This design was run with modified .lib files in place of the original ASAP7 PDK's. Gate delays, capacitances and power were changed (see the excerpt below), so these are not the results of the original ASAP7. The PDK's .lef, .gds and wire RC files are unchanged.

$ cat config.mk
export PLATFORM = asap7
export DESIGN_NAME = uart_tx
export DESIGN_NICKNAME = d
export VERILOG_FILES = /design/src/rtl/uart_pkg.sv /design/src/rtl/uart_tx_edge_rise.sv /design/src/rtl/uart_tx.sv
export SDC_FILE = /design/constraint.sdc
export NUM_CORES = 1
export LEC_CHECK = 0
export ABC_AREA = 1
export BC_NLDM_LIB_FILES = /design/modified/asap7sc7p5t_AO_RVT_FF_nldm_211120.lib /design/modified/asap7sc7p5t_INVBUF_RVT_FF_nldm_220122.lib /design/modified/asap7sc7p5t_OA_RVT_FF_nldm_211120.lib /design/modified/asap7sc7p5t_SIMPLE_RVT_FF_nldm_211120.lib /design/modified/asap7sc7p5t_SEQ_RVT_FF_nldm_220123.lib
export BUFFER_PORTS_ARGS = -buffer_cell BUFx4_ASAP7_75t_R
export CORE_ASPECT_RATIO = 1.25
export CORE_MARGIN = 1
export CORE_UTILIZATION = 50
export CORNER = BC
export CTS_CLUSTER_SIZE = 8
export DETAILED_ROUTE_END_ITERATION = 10
export GPL_ROUTABILITY_DRIVEN = 0
export PLACE_DENSITY = 0.71
export SLEW_MARGIN = 20
export SYNTH_ARGS = -nofsm -noshare
export SYNTH_HDL_FRONTEND = slang
export SYNTH_SLANG_ARGS = --single-unit
$ cat constraint.sdc
# times in ps, capacitances in fF
create_clock -name clk -period 185 [get_ports clk]
set_clock_uncertainty 10 [all_clocks]
set_input_delay 37 -clock clk [delete_from_list [all_inputs] [get_ports clk]]
set_output_delay 37 -clock clk [all_outputs]
set_load 0.5 [all_outputs]
$ cat src/rtl/uart_pkg.sv
// Shared types and constants for the UART transmitter (and the planned receiver).
package uart_pkg;

  typedef enum logic [2:0] {
    IDLE,
    WAIT_TICK,
    START,
    DATA,
    PARITY,
    STOP
  } uart_tx_state_t;

  localparam logic UART_IDLE_LEVEL = 1'b1;

  // Wide enough to count up to 9 data bits.
  localparam int UART_CNT_W = 4;

endpackage

$ cat src/rtl/uart_tx_edge_rise.sv
// Rising-edge detector for a level that is already synchronous to clk.
// The previous sample resets high so a level that is high out of reset gives no pulse.
module edge_rise (
  input  logic clk,
  input  logic rst,
  input  logic level_in,
  output logic pulse_out
);

  logic prev_q, prev_d;

  always_comb begin
    prev_d = level_in;
  end

  // NOTE: sequential state uses non-blocking assignments so every flop samples pre-edge values.
  always_ff @(posedge clk or posedge rst) begin
    if (rst) prev_q <= 1'b1;
    else     prev_q <= prev_d;
  end

  assign pulse_out = level_in & ~prev_q;

endmodule

$ cat src/rtl/uart_tx.sv
// 8N1 serial transmitter paced by rising edges of the divided clock level baud_in.
// Define UART_TX_PARITY_EN to add an even-parity bit between data and stop bits.
module uart_tx
  import uart_pkg::*;
#(
  parameter int DATA_BITS = 8,
  parameter int STOP_BITS = 1
) (
  input  logic                 clk,
  input  logic                 rst,
  input  logic                 baud_in,
  input  logic [DATA_BITS-1:0] tx_data,
  input  logic                 tx_valid,
  output logic                 tx_ready,
  output logic                 tx,
  output logic                 busy
);

  localparam logic [UART_CNT_W-1:0] LAST_DATA = UART_CNT_W'(DATA_BITS - 1);
  localparam logic [UART_CNT_W-1:0] LAST_STOP = UART_CNT_W'(STOP_BITS - 1);

  uart_tx_state_t         state_q, state_d;
  logic [DATA_BITS-1:0]   shift_q, shift_d;
  logic [UART_CNT_W-1:0]  cnt_q, cnt_d;
  logic                   tx_q, tx_d;
  logic                   tick;
`ifdef UART_TX_PARITY_EN
  logic                   parity_q, parity_d;
`endif

  edge_rise u_edge_rise (
    .clk       (clk),
    .rst       (rst),
    .level_in  (baud_in),
    .pulse_out (tick)
  );

  assign tx_ready = (state_q == IDLE);
  assign busy     = (state_q != IDLE);
  assign tx       = tx_q;

  always_comb begin
    // NOTE: every combinational output gets a default first so no path infers a latch.
    state_d = state_q;
    shift_d = shift_q;
    cnt_d   = cnt_q;
    tx_d    = tx_q;
`ifdef UART_TX_PARITY_EN
    parity_d = parity_q;
`endif

    unique case (state_q)
      IDLE: begin
        // A tick in the handshake cycle is deliberately ignored.
        if (tx_valid) begin
          shift_d = tx_data;
          cnt_d   = '0;
          state_d = WAIT_TICK;
`ifdef UART_TX_PARITY_EN
          parity_d = ^tx_data;
`endif
        end
      end
      WAIT_TICK: begin
        if (tick) begin
          tx_d    = ~UART_IDLE_LEVEL;
          state_d = START;
        end
      end
      START: begin
        if (tick) begin
          tx_d    = shift_q[0];
          shift_d = shift_q >> 1;
          cnt_d   = '0;
          state_d = DATA;
        end
      end
      DATA: begin
        if (tick) begin
          if (cnt_q == LAST_DATA) begin
            cnt_d = '0;
`ifdef UART_TX_PARITY_EN
            tx_d    = parity_q;
            state_d = PARITY;
`else
            tx_d    = UART_IDLE_LEVEL;
            state_d = STOP;
`endif
          end else begin
            tx_d    = shift_q[0];
            shift_d = shift_q >> 1;
            cnt_d   = cnt_q + 1'b1;
          end
        end
      end
`ifdef UART_TX_PARITY_EN
      PARITY: begin
        if (tick) begin
          tx_d    = UART_IDLE_LEVEL;
          state_d = STOP;
        end
      end
`endif
      STOP: begin
        if (tick) begin
          if (cnt_q == LAST_STOP) begin
            cnt_d   = '0;
            state_d = IDLE;
          end else begin
            cnt_d = cnt_q + 1'b1;
          end
        end
      end
      default: begin
        tx_d    = UART_IDLE_LEVEL;
        state_d = IDLE;
      end
    endcase
  end

  always_ff @(posedge clk or posedge rst) begin
    if (rst) begin
      state_q <= IDLE;
      shift_q <= '0;
      cnt_q   <= '0;
      tx_q    <= UART_IDLE_LEVEL;
    end else begin
      state_q <= state_d;
      shift_q <= shift_d;
      cnt_q   <= cnt_d;
      tx_q    <= tx_d;
    end
  end

`ifdef UART_TX_PARITY_EN
  always_ff @(posedge clk or posedge rst) begin
    if (rst) parity_q <= 1'b0;
    else     parity_q <= parity_d;
  end
`endif

endmodule

$ cat asap7_excerpts/config.mk
# Some lines of asap7/config.mk
# The design's config.mk overrides what is set with ?=.
export DONT_USE_CELLS          = *x1p*_ASAP7* *xp*_ASAP7*
export DONT_USE_CELLS          += SDF* ICG*
export MIN_ROUTING_LAYER       ?= M2
export MIN_CLK_ROUTING_LAYER   ?= M4
export MAX_ROUTING_LAYER       ?= M7
$ cat asap7_excerpts/tech.lef
# Some lines of asap7/lef/asap7_tech_1x_201209.lef
LAYER M1
  TYPE ROUTING ;
  DIRECTION VERTICAL ;
  PITCH 0.036 ;
  WIDTH 0.018 ;
END M1
LAYER M2
  TYPE ROUTING ;
  DIRECTION HORIZONTAL ;
  WIDTH 0.018 ;
  PITCH 0.045 0.036 ;
END M2
LAYER M3
  TYPE ROUTING ;
  DIRECTION VERTICAL ;
  PITCH 0.036 ;
  WIDTH 0.018 ;
END M3
LAYER M4
  TYPE ROUTING ;
  DIRECTION HORIZONTAL ;
  PITCH 0.048 ;
  WIDTH 0.024 ;
END M4
LAYER M5
  TYPE ROUTING ;
  DIRECTION VERTICAL ;
  PITCH 0.048 ;
  WIDTH 0.024 ;
END M5
LAYER M6
  TYPE ROUTING ;
  DIRECTION HORIZONTAL ;
  PITCH 0.064 ;
  WIDTH 0.032 ;
END M6
LAYER M7
  TYPE ROUTING ;
  DIRECTION VERTICAL ;
  PITCH 0.064 ;
  WIDTH 0.032 ;
  TYPE ROUTING ;
  DIRECTION VERTICAL ;
END M7
# Some lines of asap7/lef/asap7sc7p5t_28_R_1x_220121a.lef
SITE asap7sc7p5t
  CLASS CORE ;
  SIZE 0.054 BY 0.270 ;
END asap7sc7p5t
$ cat asap7_excerpts/setRC.tcl
# Some lines of asap7/setRC.tcl
# kohm/um and fF/um, for estimates until the routed wires are extracted.
set_layer_rc -layer M2 -resistance 4.62311E-02 -capacitance 1.84542E-01
set_layer_rc -layer M3 -resistance 3.63251E-02 -capacitance 1.53955E-01
set_layer_rc -layer M4 -resistance 2.03083E-02 -capacitance 1.89434E-01
set_layer_rc -layer M5 -resistance 1.93005E-02 -capacitance 1.71593E-01
set_layer_rc -layer M6 -resistance 1.18619E-02 -capacitance 1.76146E-01
set_layer_rc -layer M7 -resistance 1.25311E-02 -capacitance 1.47030E-01
set_wire_rc -signal -resistance 3.23151E-02 -capacitance 1.73323E-01
set_wire_rc -clock -resistance 5.13971E-02 -capacitance 1.44549E-01
$ cat asap7_excerpts/modified/cells.lib
/* Modified .lib (not the original ASAP7 values) */
/* An excerpt, not the whole library; the values are the modified ones that the flow read. It holds,
   for a selection of cell families, the type with the most total area after synthesis of the first
   run. It also covers part of the worst setup path after layout of the first run. Some of that
   path's arcs have their delay table, with only the index points near the path's slews and loads.
   The other tables are samples, cut to their first index points. All files have the units and
   conditions of the first. Other cells, attributes and tables are omitted. */
/* /design/modified/asap7sc7p5t_AO_RVT_FF_nldm_211120.lib (modified) */
library (asap7sc7p5t_AO_RVT_FF_nldm_211120) {
  delay_model : table_lookup;
  capacitive_load_unit (1,ff);
  leakage_power_unit : "1pW";
  time_unit : "1ps";
  voltage_unit : "1V";
  input_threshold_pct_fall : 50;
  input_threshold_pct_rise : 50;
  nom_voltage : 0.77;
  output_threshold_pct_fall : 50;
  output_threshold_pct_rise : 50;
  slew_lower_threshold_pct_fall : 10;
  slew_lower_threshold_pct_rise : 10;
  slew_upper_threshold_pct_fall : 90;
  slew_upper_threshold_pct_rise : 90;
  lu_table_template (delay_template_7x7_x1) {
    variable_1 : input_net_transition;
    variable_2 : total_output_net_capacitance;
  }
  cell (AO21x1_ASAP7_75t_R) {
    area : 0.08748;
    leakage_power () {
      value : 106.62;
    }
    pin (Y) {
      direction : output;
      function : "(A1 * A2) + (B)";
      timing () {
        related_pin : "A1";
        timing_sense : positive_unate;
        timing_type : combinational;
        cell_rise (delay_template_7x7_x1) {
          index_1 ("5, 10, 20");
          index_2 ("0.72, 1.44, 2.88");
          values ( \
            "14.6435, 17.345, 22.1836", \
            "15.6862, 18.392, 23.2243", \
            "17.4126, 20.1679, 25.0515" \
          );
        }
      }
    }
    pin (A1) {
      direction : input;
      capacitance : 0.465006;
    }
    pin (A2) {
      direction : input;
      capacitance : 0.47563;
    }
    pin (B) {
      direction : input;
      capacitance : 0.475847;
    }
  }
}
/* /design/modified/asap7sc7p5t_INVBUF_RVT_FF_nldm_220122.lib (modified) */
library (asap7sc7p5t_INVBUF_RVT_FF_nldm_211120) {
  lu_table_template (delay_template_7x7_x1) {
    variable_1 : input_net_transition;
    variable_2 : total_output_net_capacitance;
  }
  cell (BUFx3_ASAP7_75t_R) {
    area : 0.08748;
    pin (Y) {
      direction : output;
      function : "A";
      timing () {
        related_pin : "A";
        timing_sense : positive_unate;
        timing_type : combinational;
        cell_rise (delay_template_7x7_x1) {
          index_1 ("5, 10");
          index_2 ("2.88, 5.76, 11.52, 23.04");
          values ( \
            "10.3511, 12.6114, 16.7569, 24.7773", \
            "11.5265, 13.7782, 17.9178, 25.9393" \
          );
        }
      }
    }
    pin (A) {
      direction : input;
      capacitance : 0.672708;
    }
  }
  cell (BUFx6f_ASAP7_75t_R) {
    area : 0.1458;
    leakage_power () {
      value : 511.423;
    }
    pin (Y) {
      direction : output;
      function : "A";
    }
    pin (A) {
      direction : input;
      capacitance : 1.29317;
    }
  }
  cell (INVx1_ASAP7_75t_R) {
    area : 0.04374;
    leakage_power () {
      value : 49.5766;
    }
    pin (Y) {
      direction : output;
      function : "!A";
    }
    pin (A) {
      direction : input;
      capacitance : 0.546973;
    }
  }
  cell (INVx3_ASAP7_75t_R) {
    area : 0.0729;
    pin (Y) {
      direction : output;
      function : "!A";
      timing () {
        related_pin : "A";
        timing_sense : negative_unate;
        timing_type : combinational;
        cell_rise (delay_template_7x7_x1) {
          index_1 ("10, 20, 40");
          index_2 ("5.76, 11.52, 23.04");
          values ( \
            "8.26128, 12.577, 20.8826", \
            "10.8107, 15.3865, 23.864", \
            "14.4783, 20.488, 29.7033" \
          );
        }
      }
    }
    pin (A) {
      direction : input;
      capacitance : 1.56756;
    }
  }
}
/* /design/modified/asap7sc7p5t_OA_RVT_FF_nldm_211120.lib (modified) */
library (asap7sc7p5t_OA_RVT_FF_nldm_211120) {
  lu_table_template (delay_template_7x7_x1) {
    variable_1 : input_net_transition;
    variable_2 : total_output_net_capacitance;
  }
  power_lut_template (power_template_7x7_x1) {
    variable_1 : input_transition_time;
    variable_2 : total_output_net_capacitance;
  }
  cell (OAI21x1_ASAP7_75t_R) {
    area : 0.11664;
    leakage_power () {
      value : 178.57;
    }
    pin (Y) {
      direction : output;
      function : "(!A1 * !A2) + (!B)";
      timing () {
        related_pin : "A1";
        timing_sense : negative_unate;
        timing_type : combinational;
        cell_rise (delay_template_7x7_x1) {
          index_1 ("20, 40, 80");
          index_2 ("0.72, 1.44, 2.88");
          values ( \
            "9.08068, 10.9001, 14.0069", \
            "11.7454, 14.112, 18.0994", \
            "15.5242, 18.5841, 23.7951" \
          );
        }
      }
      internal_power () {
        related_pin : "B";
        when : "(!A1 * A2)";
        rise_power (power_template_7x7_x1) {
          index_1 ("5, 10, 20");
          index_2 ("0.72, 1.44, 2.88");
          values ( \
            "0.452814, 0.46157, 0.473748", \
            "0.442324, 0.447608, 0.458771", \
            "0.44245, 0.446459, 0.450637" \
          );
        }
      }
    }
    pin (A1) {
      direction : input;
      capacitance : 1.30117;
    }
    pin (A2) {
      direction : input;
      capacitance : 1.13287;
    }
    pin (B) {
      direction : input;
      capacitance : 1.44783;
    }
  }
}
/* /design/modified/asap7sc7p5t_SIMPLE_RVT_FF_nldm_211120.lib (modified) */
library (asap7sc7p5t_SIMPLE_RVT_FF_nldm_250407) {
  lu_table_template (delay_template_7x7) {
    variable_1 : input_net_transition;
    variable_2 : total_output_net_capacitance;
  }
  power_lut_template (power_template_7x7) {
    variable_1 : input_transition_time;
    variable_2 : total_output_net_capacitance;
  }
  cell (AND3x1_ASAP7_75t_R) {
    area : 0.08748;
    cell_leakage_power : 85.7615;
    leakage_power () {
      value : 85.7615;
    }
    pin (Y) {
      direction : output;
      function : "(A * B * C)";
      timing () {
        related_pin : "A";
        timing_sense : positive_unate;
        timing_type : combinational;
        cell_rise (delay_template_7x7) {
          index_1 ("5, 10, 20");
          index_2 ("0.72, 1.44");
          values ( \
            "12.6672, 14.7259", \
            "13.677, 15.7243", \
            "15.6788, 17.7368" \
          );
        }
      }
    }
    pin (A) {
      direction : input;
      capacitance : 0.646789;
    }
    pin (B) {
      direction : input;
      capacitance : 0.606323;
    }
    pin (C) {
      direction : input;
      capacitance : 0.638963;
    }
  }
  cell (NAND2x1_ASAP7_75t_R) {
    area : 0.08748;
    cell_leakage_power : 150.427;
    leakage_power () {
      value : 150.427;
    }
    pin (Y) {
      direction : output;
      function : "(!A) + (!B)";
      internal_power () {
        related_pin : "B";
        rise_power (power_template_7x7) {
          index_1 ("5, 10");
          index_2 ("0.72, 1.44");
          values ( \
            "0.352229, 0.3851", \
            "0.321254, 0.349773" \
          );
        }
      }
    }
    pin (A) {
      direction : input;
      capacitance : 1.00345;
    }
    pin (B) {
      direction : input;
      capacitance : 1.00491;
    }
  }
  cell (NAND2x2_ASAP7_75t_R) {
    area : 0.1458;
    pin (Y) {
      direction : output;
      function : "(!A) + (!B)";
      timing () {
        related_pin : "B";
        timing_sense : negative_unate;
        timing_type : combinational;
        cell_fall (delay_template_7x7) {
          index_1 ("20, 40");
          index_2 ("5.76, 11.52");
          values ( \
            "11.0474, 15.9409", \
            "13.8883, 20.1908" \
          );
        }
      }
    }
    pin (A) {
      direction : input;
      capacitance : 1.95215;
    }
    pin (B) {
      direction : input;
      capacitance : 2.06624;
    }
  }
  cell (NOR2x1_ASAP7_75t_R) {
    area : 0.08748;
    cell_leakage_power : 56.4237;
    leakage_power () {
      value : 56.4237;
    }
    pin (Y) {
      direction : output;
      function : "(!A * !B)";
      timing () {
        related_pin : "A";
        timing_sense : negative_unate;
        timing_type : combinational;
        cell_fall (delay_template_7x7) {
          index_1 ("10, 20, 40");
          index_2 ("1.44, 2.88, 5.76");
          values ( \
            "11.3043, 15.1147, 22.5749", \
            "14.3581, 18.5723, 26.0783", \
            "18.5545, 24.0313, 32.9643" \
          );
        }
      }
    }
    pin (A) {
      direction : input;
      capacitance : 1.11123;
    }
    pin (B) {
      direction : input;
      capacitance : 1.12627;
    }
  }
  cell (OR2x2_ASAP7_75t_R) {
    area : 0.08748;
    cell_leakage_power : 151.655;
    leakage_power () {
      value : 151.655;
    }
    pin (Y) {
      direction : output;
      function : "(A) + (B)";
      timing () {
        related_pin : "A";
        timing_sense : positive_unate;
        timing_type : combinational;
        cell_rise (delay_template_7x7) {
          index_1 ("5, 10");
          index_2 ("1.44, 2.88, 5.76");
          values ( \
            "13.4267, 15.6407, 19.5436", \
            "14.8937, 17.102, 21.0122" \
          );
        }
      }
    }
    pin (A) {
      direction : input;
      capacitance : 0.614307;
    }
    pin (B) {
      direction : input;
      capacitance : 0.612085;
    }
  }
  cell (TIEHIx1_ASAP7_75t_R) {
    area : 0.04374;
    cell_leakage_power : 0.916737;
    leakage_power () {
      value : 0.916737;
    }
    pin (H) {
      direction : output;
      function : "1";
    }
  }
  cell (XOR2x2_ASAP7_75t_R) {
    area : 0.16038;
    cell_leakage_power : 181.378;
    leakage_power () {
      value : 181.378;
    }
    pin (Y) {
      direction : output;
      function : "(A * !B) + (!A * B)";
      timing () {
        related_pin : "A";
        timing_sense : non_unate;
        timing_type : combinational;
        cell_rise (delay_template_7x7) {
          index_1 ("5, 10, 20");
          index_2 ("1.44, 2.88");
          values ( \
            "20.6544, 22.966", \
            "21.9664, 24.2817", \
            "24.2481, 26.5654" \
          );
        }
      }
    }
    pin (A) {
      direction : input;
      capacitance : 1.11533;
    }
    pin (B) {
      direction : input;
      capacitance : 1.21155;
    }
  }
}
/* /design/modified/asap7sc7p5t_SEQ_RVT_FF_nldm_220123.lib (modified) */
library (asap7sc7p5t_SEQ_RVT_FF_nldm_220123) {
  lu_table_template (delay_template_7x7) {
    variable_1 : input_net_transition;
    variable_2 : total_output_net_capacitance;
  }
  power_lut_template (passive_power_template_7x1) {
    variable_1 : input_transition_time;
  }
  cell (DFFASRHQNx1_ASAP7_75t_R) {
    area : 0.37908;
    leakage_power () {
      value : 291.727;
    }
    pin (QN) {
      direction : output;
      function : "IQN";
      timing () {
        related_pin : "CLK";
        timing_sense : non_unate;
        timing_type : rising_edge;
        cell_fall (delay_template_7x7) {
          index_1 ("5, 10, 20, 40");
          index_2 ("1.44, 2.88");
          values ( \
            "42.4627, 49.0944", \
            "44.0768, 50.7092", \
            "47.0126, 53.6541", \
            "51.3667, 57.9985" \
          );
        }
      }
    }
    pin (CLK) {
      direction : input;
      capacitance : 0.49812;
      internal_power () {
        when : "(!D * !RESETN * !SETN * !QN)";
        rise_power (passive_power_template_7x1) {
          index_1 ("5, 10, 20");
          values ( \
            "0.404745, 0.398889, 0.393216" \
          );
        }
      }
    }
    pin (D) {
      direction : input;
      capacitance : 0.617195;
    }
    pin (RESETN) {
      direction : input;
      capacitance : 0.79488;
    }
    pin (SETN) {
      direction : input;
      capacitance : 1.15282;
    }
    ff (IQN,IQNN) {
      clear : "!SETN";
      clocked_on : "CLK";
      next_state : "!D";
      preset : "!RESETN";
    }
  }
}
Results with the modified .lib:
Yosys cells after proc, flatten, opt, wreduce, memory -nomap -nowiden:

Cells that the tools add are included.

* add/subtract/negate cells: 1
* equality and inequality tests: 13
* mux-type cells: 25
* bitwise logic cells: 3
* reductions and logical operators: 10

Operators by type and width (number)
* $mux W8: 4
* $mux W4: 6
* $pmux W8 S3: 1
* $mux W3: 7
* $ne A2 B2 Y1 const B: 8
* $pmux W4 S4: 1
* $pmux W3 S5: 1
* $reduce_and A5 Y1: 2
* $reduce_and A7 Y1: 1
* $eq A3 B2 Y1 const B: 2
* $reduce_bool A3 Y1: 2
* $add A4 B1 Y4 const B: 1
* $eq A4 B3 Y1 const B: 1
* $logic_not A4 Y1: 1
* $mux W1: 4
* $pmux W1 S4: 1
* $reduce_and A4 Y1: 1
* $reduce_bool A4 Y1: 1
* $eq A3 B1 Y1 const B: 1
* $eq A3 B3 Y1 const B: 1
* $logic_not A3 Y1: 1
* $not A1 Y1: 2
* $reduce_or A2 Y1: 1
* $and A1 B1 Y1: 1

* register bits: 17
* input bits: 12

Depth between registers and ports, before layout:

Gate-level depths: netlist of the first run.

* depth after elaboration: 4
* gate-level depth with buffers: 10
* depth with buffers taken out: 10

Hierarchy:

Synthesis of the first run repeated with hierarchy kept, for this count alone.

* cells, all modules: 136
* area, all modules: 18.458 um^2

By module, submodules not included
* uart_tx: times used 1, cells an instance 132, area each 17.846 um^2, seq. area each 6.065 um^2
* edge_rise: times used 1, cells an instance 4, area each 0.612 um^2, seq. area each 0.379 um^2

Worst setup path after synthesis of the first run:

No wires, ideal clock.

* path type: register to register
* start: register state_q[0]
* end: register shift_q[1]
* setup time: 15.5 ps
* arrival: 152.2 ps
* data required time: 159.5 ps
* path slack: 7.3 ps
* stages on the path, launching flop included: 9
* buffers on the path: 1
* period minus slack after synthesis: 177.7 ps
* path through: DFFASRHQNx1 > INVx3 > AND3x4 > NAND2x2 > AOI21x1 > BUFx6f > NAND2x2 > NAND2x1 > NAND2x1

* word-level cells in the longest chain between the ends: 3

RTL lines
* start, declared: RTL line uart_tx.sv:22 `uart_tx_state_t state_q, state_d;`
* start signal, assigned: RTL line uart_tx.sv:128 `state_q <= state_d;`
* $eq A3 B2 Y1 or $logic_not A3 Y1 (tied branches): RTL line uart_tx.sv:52 `unique case (state_q)`
* $ne A2 B2 Y1 (no source line) or $reduce_bool A3 Y1 (tied branches)
* $reduce_and A5 Y1 (no source line)
* end signal, assigned: RTL line uart_tx.sv:129 `shift_q <= shift_d;`
* end, declared: RTL line uart_tx.sv:23 `logic [DATA_BITS-1:0] shift_q, shift_d;`

Parallel ways exist; a longest one is shown, timed or not.
A chain may end at the register's enable or synchronous reset.

Final worst setup path of the first run:

* start: register state_q[2]
* end: register shift_q[0]

The elaborated chain is that of the path after synthesis.

Cells and area after synthesis of the first run, for the excerpt's cell types:

Cells by type
* DFFASRHQNx1: number 17, area 6.444 um^2
* NAND2x1: number 34, area 2.974 um^2
* OAI21x1: number 20, area 2.333 um^2
* INVx1: number 27, area 1.181 um^2
* NAND2x2: number 5, area 0.729 um^2
* AND3x1: number 8, area 0.700 um^2
* AO21x1: number 8, area 0.700 um^2
* BUFx6f: number 3, area 0.437 um^2
* NOR2x1: number 4, area 0.350 um^2
* XOR2x2: number 1, area 0.160 um^2
* OR2x2: number 1, area 0.087 um^2
* INVx3: number 1, area 0.073 um^2
* TIEHIx1: number 1, area 0.044 um^2
* other types (8): number 30, area 3.937 um^2
* total: number 160, area 20.150 um^2

Cell delays on the worst setup path of the routed design of the first run:

Extracted parasitics: loads include the wires, and delays are computed at the effective capacitance, not at the whole load.

* path type: register to register
* launch clock arrival: 25.0 ps

Arcs
* DFFASRHQNx1: pins CLK to QN, edges rise to fall, wire delay to the input 0.0 ps, slew at the input 17.1 ps, load 2.69 fF, arc delay 51.8 ps, arrival at the output 76.8 ps
* BUFx6f: pins A to Y, edges fall to fall, wire delay to the input 0.2 ps, slew at the input 27.5 ps, load 9.72 fF, arc delay 16.2 ps, arrival at the output 93.2 ps
* NAND2x2: pins A to Y, edges fall to rise, wire delay to the input 1.5 ps, slew at the input 11.5 ps, load 1.81 fF, arc delay 8.1 ps, arrival at the output 102.8 ps
* BUFx3: pins A to Y, edges rise to rise, wire delay to the input 0.1 ps, slew at the input 9.0 ps, load 9.80 fF, arc delay 15.7 ps, arrival at the output 118.6 ps
* NOR2x1: pins A to Y, edges rise to fall, wire delay to the input 1.7 ps, slew at the input 19.5 ps, load 2.97 fF, arc delay 18.6 ps, arrival at the output 138.8 ps
* INVx3: pins A to Y, edges fall to rise, wire delay to the input 0.2 ps, slew at the input 23.0 ps, load 10.49 fF, arc delay 14.7 ps, arrival at the output 153.7 ps
* NAND2x2: pins B to Y, edges rise to fall, wire delay to the input 1.0 ps, slew at the input 23.0 ps, load 9.38 fF, arc delay 14.3 ps, arrival at the output 169.0 ps
* OAI21x1: pins A1 to Y, edges fall to rise, wire delay to the input 0.7 ps, slew at the input 22.2 ps, load 0.91 fF, arc delay 9.9 ps, arrival at the output 179.6 ps

* arrival: 179.6 ps
* data required time: 186.3 ps
* path slack: 6.7 ps

Results with the modified .lib:
==> results of run 1 <==
## synthesized netlist by cell type, types with 2 or more instances
master       number
OAI21x1          20
NAND2x2           5
NOR2x1            4
AND3x1            8
AND2x2            4
NAND3x1          14
AO21x1            8
DFFASRHQNx1      17
INVx1            27
AND3x4            2
AOI21x1           4
NAND2x1          34
INVx2             3
BUFx6f            3
## placed cells by master (no fill, tap or decap)
cell,synthesis,final
AND3x4,2,2
OR2x2,1,1
NAND2x2,5,5
OAI21x1,20,20
NAND2x1,34,34
TIEHIx1,1,17
BUFx4,0,14
NOR2x1,4,4
OA21x2,1,1
AOI21x1,4,4
BUFx2,1,4
INVx2,3,2
INVx6,1,1
AND2x2,4,4
DFFASRHQNx1,17,17
AO21x1,8,8
INVx1,27,28
XOR2x2,1,1
NAND3x1,14,14
BUFx3,0,6
BUFx6f,3,1
AND3x1,8,8
INVx3,1,2
## cells by family after synthesis
kind of cell	share of synthesized area [%]
DFF	32.0
and+or+nand+nor	38.9
buffers and inverters	10.2
xor gates and xnor gates	0.796
AOI/OAI and AO/OA	17.9
other	0.217
## path summary, 6_finish.rpt
check	startpoint	endpoint	slack [ps]
hold / removal	baud_in	u_edge_rise.prev_q	9
hold reg to reg	shift_q[4]	shift_q[4]	35
setup / recovery	state_q[2]	shift_q[0]	7
max in group asynchronous	rst	u_edge_rise.prev_q	104
setup reg to reg	state_q[2]	shift_q[0]	7
min in group asynchronous	rst	shift_q[7]	19
## metal layers
metal	vias up	GRT usage [%]	share of wire (%)
M4	12	1.54	5.4
M3	37	15.5	57
M2	720	11.6	33
M1	558	-	-
M6	0	0	0
M7	-	0	0
M5	0	2.04	3.9
## stage by stage
step / area (um2) / cells / power [W] / hold slack (ps)
after floorplan: 20.8 / 176 / 0.00112 / 16.5
after global placement: 23.9 / 243 / 0.00124 / 29.6
after detailed placement: 23.9 / 243 / 0.00125 / 29.7
after CTS: 24.2 / 248 / 0.00132 / 8.56
after global routing: 24.2 / 248 / 0.00136 / 7.82
final: 24.2 / 248 / 0.00131 / 9.39
## report_power, final
group / switching (W) / leakage, nW / internal, W
Combinational: 0.000562 / 20.0 / 0.000398
Sequential: 0.0000284 / 2.88 / 0.000253
Clock: 0.0000430 / 0.281 / 0.0000264
## registers in the layout (all words and copies together), names as in the netlist
signal / cells
u_edge_rise.prev_q: 1
shift_q: 8
state_q: 3
tx: 1
cnt_q: 4
## area by class of cell
| cell class | count | share of cell area [%] |
|---|---|---|
| Timing Repair Buffer | 22 | 8.96 |
| Clock buffer | 3 | 0.902 |
| Multi-Input combinational cell | 106 | 47.9 |
| Sequential cell | 17 | 26.6 |
| Tie cell | 17 | 3.07 |
| Tap cell | 50 | 6.01 |
| Clock inverter | 1 | 0.180 |
| Inverter | 32 | 6.43 |
## what timing repair did
action                     4_1_cts  5_1_grt
setup endpoints to repair        0        8
gates resized for setup          0        1
hold endpoints to repair         1        0
hold buffers                     1        0
==> qor.yml, run 1 <==
drive_gt1_share_pct: 22.2
num_vias: 1327
cts_inserted_buffers: 3
tritoncts: "done"
m3_length_um: 192
drt.antenna.violating_nets: 0
slew_headroom_pct: 71.5
num_rows: 25
first_global_vias: 1393
start_util_pct: 53.2
tightest_slew_ps: 91.2
whs_path_depth: 2
ir_drop_mv: 27.9
remaining_drc_errors: 0
drt_iter0_markers: 23
seqCellArea_um2: 6.44
crit_buf_inv: 3
rsz0062_at_grt: "false"
io_pins: 15
synthCells: 160
synth-async-reset-ratio_pct: 100
setup_viol: 0
critPathLaunchType: "flop"
routed_wl_um: 334
mappedNetlistArea_um2: 20.2
seq_area_frac_synth_pct: 32.0
hold_violations: 0
power_density_mw_per_mm2: 54100
area_growth_syn_to_layout_pct: 20.3
grt_max_degree: 18
drv_slew: 0
antenna_cells: 0
synth_seq_cells: 17
tns_ps: 0
path_depth: 7
chipWidth_um: 7.68
fillers: 218
m2_length_um: 111
worstPathMaxFanout: 12
yosysTopAreaCell: "DFFASRHQNx1"
cts.reportedPaths.clkPinSlew_ps: 17
grtUsageTotal_pct: 6.43
root_buffer: "BUFx2"
die_height_um: 9.10
final_util_pct: 64.0
cpPeakStageDelay_ps: 52
coreArea_um2: 37.9
clock-sinks: 17
portBuffers: 14
crit_type: "flop to flop"
firstDrtPassIters: 2
setup_slack_ps: 6.67
power_leakage_nw: 23.2
pre_cts_slack_ps: 6.86
clock.fmax_mhz: 5610
drv_cap: 0
crit_path_top_delay_cell: "DFFASRHQNx1"
synth_area_leaders: "DFFASRHQNx1, NAND2x1, OAI21x1"
cts_htree_levels: 1
cp_data_arrival_time_ps: 180
synth_cell_type_count: 21
min_period_ps: 178
yosysWarnings: 1
clock_latency_ps: 25
cp.required_ps: 186
yosys.area.top_type_share_pct: 32.0
post-cts-setup-buffers: 0
period_share_pct: 96.4
multi_input_area_um2: 11.6
hp-class: "primary input to flop"
finalNetCount: 211
drt-vias-per-instance: 5.35
dieArea_um2: 69.8
synth_flop_cell: "DFFASRHQNx1"
cp-end-kind: "flop"
wl_per_cell_um: 1.35
grt-ovfl-total: 0
path_cells: "BUFx6f, NAND2x2, BUFx3, NOR2x1, INVx3, NAND2x2, OAI21x1"
worst_path_dominant_cell_family: "flip-flops"
cts_buffer_depth: 2
grt_pass1_wl_um: 572
status: "finished clean"
dr_wl_m4_um: 18
reg2reg_depth: 7
crit_top_cell: "NAND2x2"
hpwl_um: 286
avgSynthCellArea_um2: 0.126
Note: power is estimated with default switching activity, not from simulation.
==> inputs of run 2 (changes only) <==
--- a/config.mk
+++ b/config.mk
@@ -9,13 +9,12 @@
 export BC_NLDM_LIB_FILES = /design/modified/asap7sc7p5t_AO_RVT_FF_nldm_211120.lib /design/modified/asap7sc7p5t_INVBUF_RVT_FF_nldm_220122.lib /design/modified/asap7sc7p5t_OA_RVT_FF_nldm_211120.lib /design/modified/asap7sc7p5t_SIMPLE_RVT_FF_nldm_211120.lib /design/modified/asap7sc7p5t_SEQ_RVT_FF_nldm_220123.lib
 export BUFFER_PORTS_ARGS = -buffer_cell BUFx4_ASAP7_75t_R
 export CORE_ASPECT_RATIO = 1.25
-export CORE_MARGIN = 1
 export CORE_UTILIZATION = 50
 export CORNER = BC
 export CTS_CLUSTER_SIZE = 8
 export DETAILED_ROUTE_END_ITERATION = 10
 export GPL_ROUTABILITY_DRIVEN = 0
-export PLACE_DENSITY = 0.71
+export PLACE_DENSITY = 0.77
 export SLEW_MARGIN = 20
 export SYNTH_ARGS = -nofsm -noshare
 export SYNTH_HDL_FRONTEND = slang
Results with the modified .lib:
==> qor.yml, run 2 (synthesis results as in run 1) <==
post-cts-setup-buffers: 0  # unchanged
drt_iter0_markers: 44  # +91%
clock_latency_ps: 25  # about the same
grtUsageTotal_pct: 6.37  # -0.061 points
worstPathMaxFanout: 7  # -5
tns_ps: 0  # unchanged
routed_wl_um: 328  # -1.8%
critPathLaunchType: "flop"
antenna_cells: 0  # unchanged
holdWs_ps: 9.58  # +0.182 ps
setup_viol: 0  # unchanged
hold_violations: 0  # unchanged
crit_path_top_delay_cell: "DFFASRHQNx1"
crit_top_cell: "NAND2x1"
drv_slew: 0  # unchanged
drt-vias-per-instance: 5.53  # +3.4%
reg_top3: "shift_q x8, cnt_q x4, state_q x3"
status: "finished clean"
portBuffers: 14  # unchanged
final_cells: 249  # +0.40%
power_leakage_nw: 23.2  # about the same
mostFrequentLayoutCells: "NAND2x1, INVx1, OAI21x1"
cpPeakStageDelay_ps: 55  # +3 ps
grt_max_degree: 14  # -4
cts_htree_levels: 1  # unchanged
dp.cells: 244  # +0.41%
chipWidth_um: 7.68  # unchanged
grt-ovfl-total: 0  # unchanged
hp-class: "primary input to flop"
cts_inserted_buffers: 3  # unchanged
cp-end-kind: "flop"
final_common_cell: "NAND2x1"
num_vias: 1378  # +3.8%
drive_gt1_share_pct: 22.6  # +0.39 points
drv_cap: 0  # unchanged
tritoncts: "done"
start_util_pct: 53.2  # unchanged
firstDrtPassIters: 3  # +1
top_register: "shift_q"
first_global_vias: 1322  # -5.1%
ir_drop_mv: 24.9  # -11%
cts_buffer_depth: 2  # unchanged
path_cells: "NOR2x1, NAND2x1, NAND2x2, AOI21x1, BUFx3, NAND3x1, NAND2x1"
min_period_ps: 179  # +0.788 ps
coreArea_um2: 37.9  # unchanged
dieArea_um2: 69.8  # unchanged
num_rows: 25  # unchanged
drt.antenna.violating_nets: 0  # unchanged
clock.fmax_mhz: 5580  # -0.44%
rsz0062_at_grt: "false"
slew_headroom_pct: 79.0  # +7.5 points
cts.reportedPaths.clkPinSlew_ps: 17  # about the same
grt_pass1_wl_um: 565  # -1.2%
finalNetCount: 212  # +0.47%
area_growth_syn_to_layout_pct: 20.7
root_buffer: "BUFx2"
largest_register_ffs: 8  # unchanged
fillers: 213  # -2.3%
cp_data_arrival_time_ps: 181  # about the same
remaining_drc_errors: 0  # unchanged
clock-sinks: 17  # unchanged
io_pins: 15  # unchanged
crit_type: "flop to flop"
cp.required_ps: 187  # about the same
cts_resized: 0  # unchanged
hpwl_um: 280  # -2.0%
die_height_um: 9.10  # unchanged
power_density_mw_per_mm2: 53700  # -0.71%
tightest_slew_ps: 67.2  # -24.0 ps
period_share_pct: 96.8  # +0.43 points
wl_per_cell_um: 1.32  # -2.2%
==> run 2: final timing paths <==
path                            start                  to  slack (ps)  depth (start not counted)
max                          cnt_q[0]          shift_q[5]           6                          7
min in group asynchronous         rst          shift_q[1]          14                          2
max in group asynchronous         rst          shift_q[4]         110                          3
max reg2reg                  cnt_q[0]          shift_q[5]           6                          7
min                           baud_in  u_edge_rise.prev_q          10                          2
min reg2reg                shift_q[0]          shift_q[0]          34                          3
==> run 2: where the power goes <==
part	leakage, nW	internal (W)	switching, W
clock network	0.281	0.0000264	0.0000424
logic	20.0	0.000400	0.000557
registers	2.88	0.000253	0.0000268
total	23.2	0.000679	0.000627
==> run 2: timing repair <==
item,4_1_cts,5_1_grt
setup endpoints to repair,0,2
endpoints found under the hold margin,0,1
hold buffers,0,1
==> run 2: layout make-up <==
class / instances / area [um2] / area share, %
Clock inverter: 1 / 0.0437 / 0.180
Inverter: 32 / 1.55 / 6.35
Tie cell: 17 / 0.744 / 3.06
Tap cell: 50 / 1.46 / 6.00
Timing Repair Buffer: 23 / 2.26 / 9.29
Clock buffer: 3 / 0.219 / 0.899
Multi-Input combinational cell: 106 / 11.6 / 47.7
Sequential cell: 17 / 6.44 / 26.5
==> run 2: through the flow <==
stage | utilization, % | instance area (um2) | total power, W | worst slack (ps)
CTS | 64.0 | 24.2 | 0.00131 | 5.91
global route | 64.2 | 24.3 | 0.00136 | 0.0737
floorplan | - | 20.8 | 0.00112 | 7.28
detailed placement | 63.3 | 24.0 | 0.00124 | 7.81
global placement | 63.3 | 24.0 | 0.00123 | 8.84
finish | 64.2 | 24.3 | 0.00131 | 5.88
==> run 2: worst max-delay path, delay by kind of cell (launching register included) <==
family                 cells  cell delay, ps
AO/OA/AOI/OAI              1              18
buffers and inverters      1              19
flip-flops                 1              55
AND/OR/NAND/NOR            5              61
==> run 2: per-layer routing <==
layer | vias up | routed length, um | GRT usage, % | part of all wire (%)
M7 | - | 0 | 0 | 0
M6 | 0 | 0 | 0 | 0
M5 | 0 | 9 | 2.04 | 2.7
M4 | 10 | 25 | 1.54 | 7.6
M3 | 57 | 170 | 13.3 | 52
M2 | 751 | 122 | 13.9 | 37
M1 | 560 | - | - | -
==> inputs of run 3 (changes only) <==
--- a/config.mk
+++ b/config.mk
@@ -14,7 +14,7 @@
 export CTS_CLUSTER_SIZE = 8
 export DETAILED_ROUTE_END_ITERATION = 10
 export GPL_ROUTABILITY_DRIVEN = 0
-export PLACE_DENSITY = 0.77
+export PLACE_DENSITY = 0.8
 export SLEW_MARGIN = 20
 export SYNTH_ARGS = -nofsm -noshare
 export SYNTH_HDL_FRONTEND = slang
==> constraint.sdc (replaced) <==
# times in ps, capacitances in fF
create_clock -name clk -period 150 [get_ports clk]
set_clock_uncertainty 10 [all_clocks]
set_input_delay 30 -clock clk [delete_from_list [all_inputs] [get_ports clk]]
set_output_delay 30 -clock clk [all_outputs]
set_load 0.5 [all_outputs]
Results with the modified .lib:
==> qor.yml, run 3 (synthesis results as in run 1) <==
cp.required_ps: 152  # -35 ps
first_global_vias: 1618  # +22%
rsz0062_at_grt: "true"
cts_buffer_depth: 2  # unchanged
drive_gt1_share_pct: 40.7  # +18 points
final_common_cell: "BUFx3"
drt.antenna.violating_nets: 0  # unchanged
cts_htree_levels: 1  # unchanged
drt-vias-per-instance: 5.43  # -2.0%
ir_drop_mv: 37.6  # +51%
grt_pass1_wl_um: 708  # +25%
setup_viol: 18  # +18
wl_per_cell_um: 1.45  # +10%
drt_iter0_markers: 14  # -68%
tightest_slew_ps: 32.8  # -34.4 ps
cpPeakStageDelay_ps: 45  # -10 ps
period_share_pct: 112  # +15 points
crit_type: "flop to flop"
critPathLaunchType: "flop"
largest_register_ffs: 8  # unchanged
start_util_pct: 53.2  # unchanged
top_register: "shift_q"
die_height_um: 9.10  # unchanged
setup_slack_ps: -17.8  # -23.6 ps
routed_wl_um: 433  # +32%
chipWidth_um: 7.68  # unchanged
min_period_ps: 168  # -11.4 ps
grt_max_degree: 18  # +4
dieArea_um2: 69.8  # unchanged
worstPathMaxFanout: 8  # +1
cts_inserted_buffers: 3  # unchanged
root_buffer: "BUFx2"
hold_violations: 0  # unchanged
hpwl_um: 311  # +11%
drv_slew: 0  # unchanged
clock_latency_ps: 26  # about the same
cp_data_arrival_time_ps: 170  # -11 ps
remaining_drc_errors: 0  # unchanged
m2_length_um: 136  # +11%
hp-class: "primary input to async pin"
coreArea_um2: 37.9  # unchanged
clock-sinks: 17  # unchanged
num_rows: 25  # unchanged
status: "finished with violations"
mostFrequentLayoutCells: "BUFx3, NAND2x1, INVx1"
io_pins: 15  # unchanged
grtUsageTotal_pct: 8.14  # +1.8 points
final_util_pct: 78.2  # +14 points
num_vias: 1617  # +17%
cp-end-kind: "flop"
tritoncts: "done"
clock.fmax_mhz: 5960  # +6.8%
slew_headroom_pct: 89.8  # +11 points
power_density_mw_per_mm2: 72800  # +36%
m3_length_um: 254  # +49%
firstDrtPassIters: 3  # unchanged
finalNetCount: 261  # +23%
violations: "setup timing"
crit_path_top_delay_cell: "DFFASRHQNx1"
portBuffers: 14  # unchanged
drv_cap: 0  # unchanged
cts.reportedPaths.clkPinSlew_ps: 19  # +2 ps
dr_wl_m4_um: 30  # +20%
path_cells: "BUFx3, AND3x4, AND2x2, AOI21x1, NAND2x2, BUFx3, OAI21x1"
grt-ovfl-total: 0  # unchanged
maxUsedRoutingLayer: "M5"
finalPower_w: 0.00216  # +65%
crit_top_cell: "BUFx3"
area_growth_syn_to_layout_pct: 47.2
antenna_cells: 0  # unchanged
power_leakage_nw: 35.4  # +53%
reg_top3: "shift_q x8, cnt_q x4, state_q x3"
==> run 3: changes by cell type in the layout (fill, tap and decap cells not counted), moves of 2 or more <==
cell and delta:
NAND2x2 +3, BUFx4 -2, BUFx3 +38, INVx1 -3, NAND2x1 -3, BUFx6f +12
==> run 3: repair_timing <==
item / 4_1_cts / 5_1_grt
setup endpoints to repair: 18 / 18
setup buffers: 11 / 3
pin swaps: 16 / 14
hold buffers: 1 / 1
resized for setup: 12 / 6
endpoints found under the hold margin: 1 / 1
==> run 3: final timing paths <==
path | end | from | slack [ps] | depth (start not counted)
setup / recovery | shift_q[0] | state_q[1] | -18 | 7
hold / removal | shift_q[2] | rst | 4 | 3
setup reg to reg | shift_q[0] | state_q[1] | -18 | 7
hold reg to reg | shift_q[2] | shift_q[2] | 32 | 3
max in group asynchronous | u_edge_rise.prev_q | rst | 101 | 3
min in group clk | shift_q[7] | tx_data[7] | 6 | 3
==> run 3: worst max-delay path: cells and delay by family, from the launching register on <==
| family | cells | cell delay, ps |
|---|---|---|
| AO/OA/AOI/OAI | 2 | 25 |
| buffers and inverters | 2 | 30 |
| AND/OR/NAND/NOR | 3 | 42 |
| flip-flops | 1 | 45 |
==> run 3: through the flow <==
step                cell area [um2]  worst slack [ps]  hold slack (ps)  TNS (ps)  cells
floorplan                      20.8             -25.8             9.53      -345    176
global placement               27.2             -9.48             22.5      -111    278
detailed placement             27.2             -14.4             22.5      -176    278
CTS                            29.1             -14.0             1.65      -190    294
global route                   29.7             -20.1             3.43      -296    298
finish                         29.7             -17.8             4.15      -241    298
==> run 3: area by class of cell <==
cell class | count | area, um2
multi-input cells | 106 | 11.9
clock inverters | 1 | 0.0437
inverters | 32 | 1.63
repair buffers | 72 | 7.20
clock buffers | 3 | 0.219
flip-flops and latches | 17 | 6.44
well taps | 50 | 1.46
fillers | 175 | 8.25
tie cells | 17 | 0.744
==> run 3: power by group <==
| part | internal, W | switching, W |
|---|---|---|
| clock network | 0.0000326 | 0.0000565 |
| registers | 0.000312 | 0.0000227 |
| logic | 0.000900 | 0.000836 |
==> run 3: layer usage <==
metal / global-route usage [%] / up-vias
M7: 0 / -
M6: 0 / 0
M5: 2.48 / 0
M4: 2.13 / 14
M3: 19.2 / 79
M2: 15.1 / 867
M1: - / 657
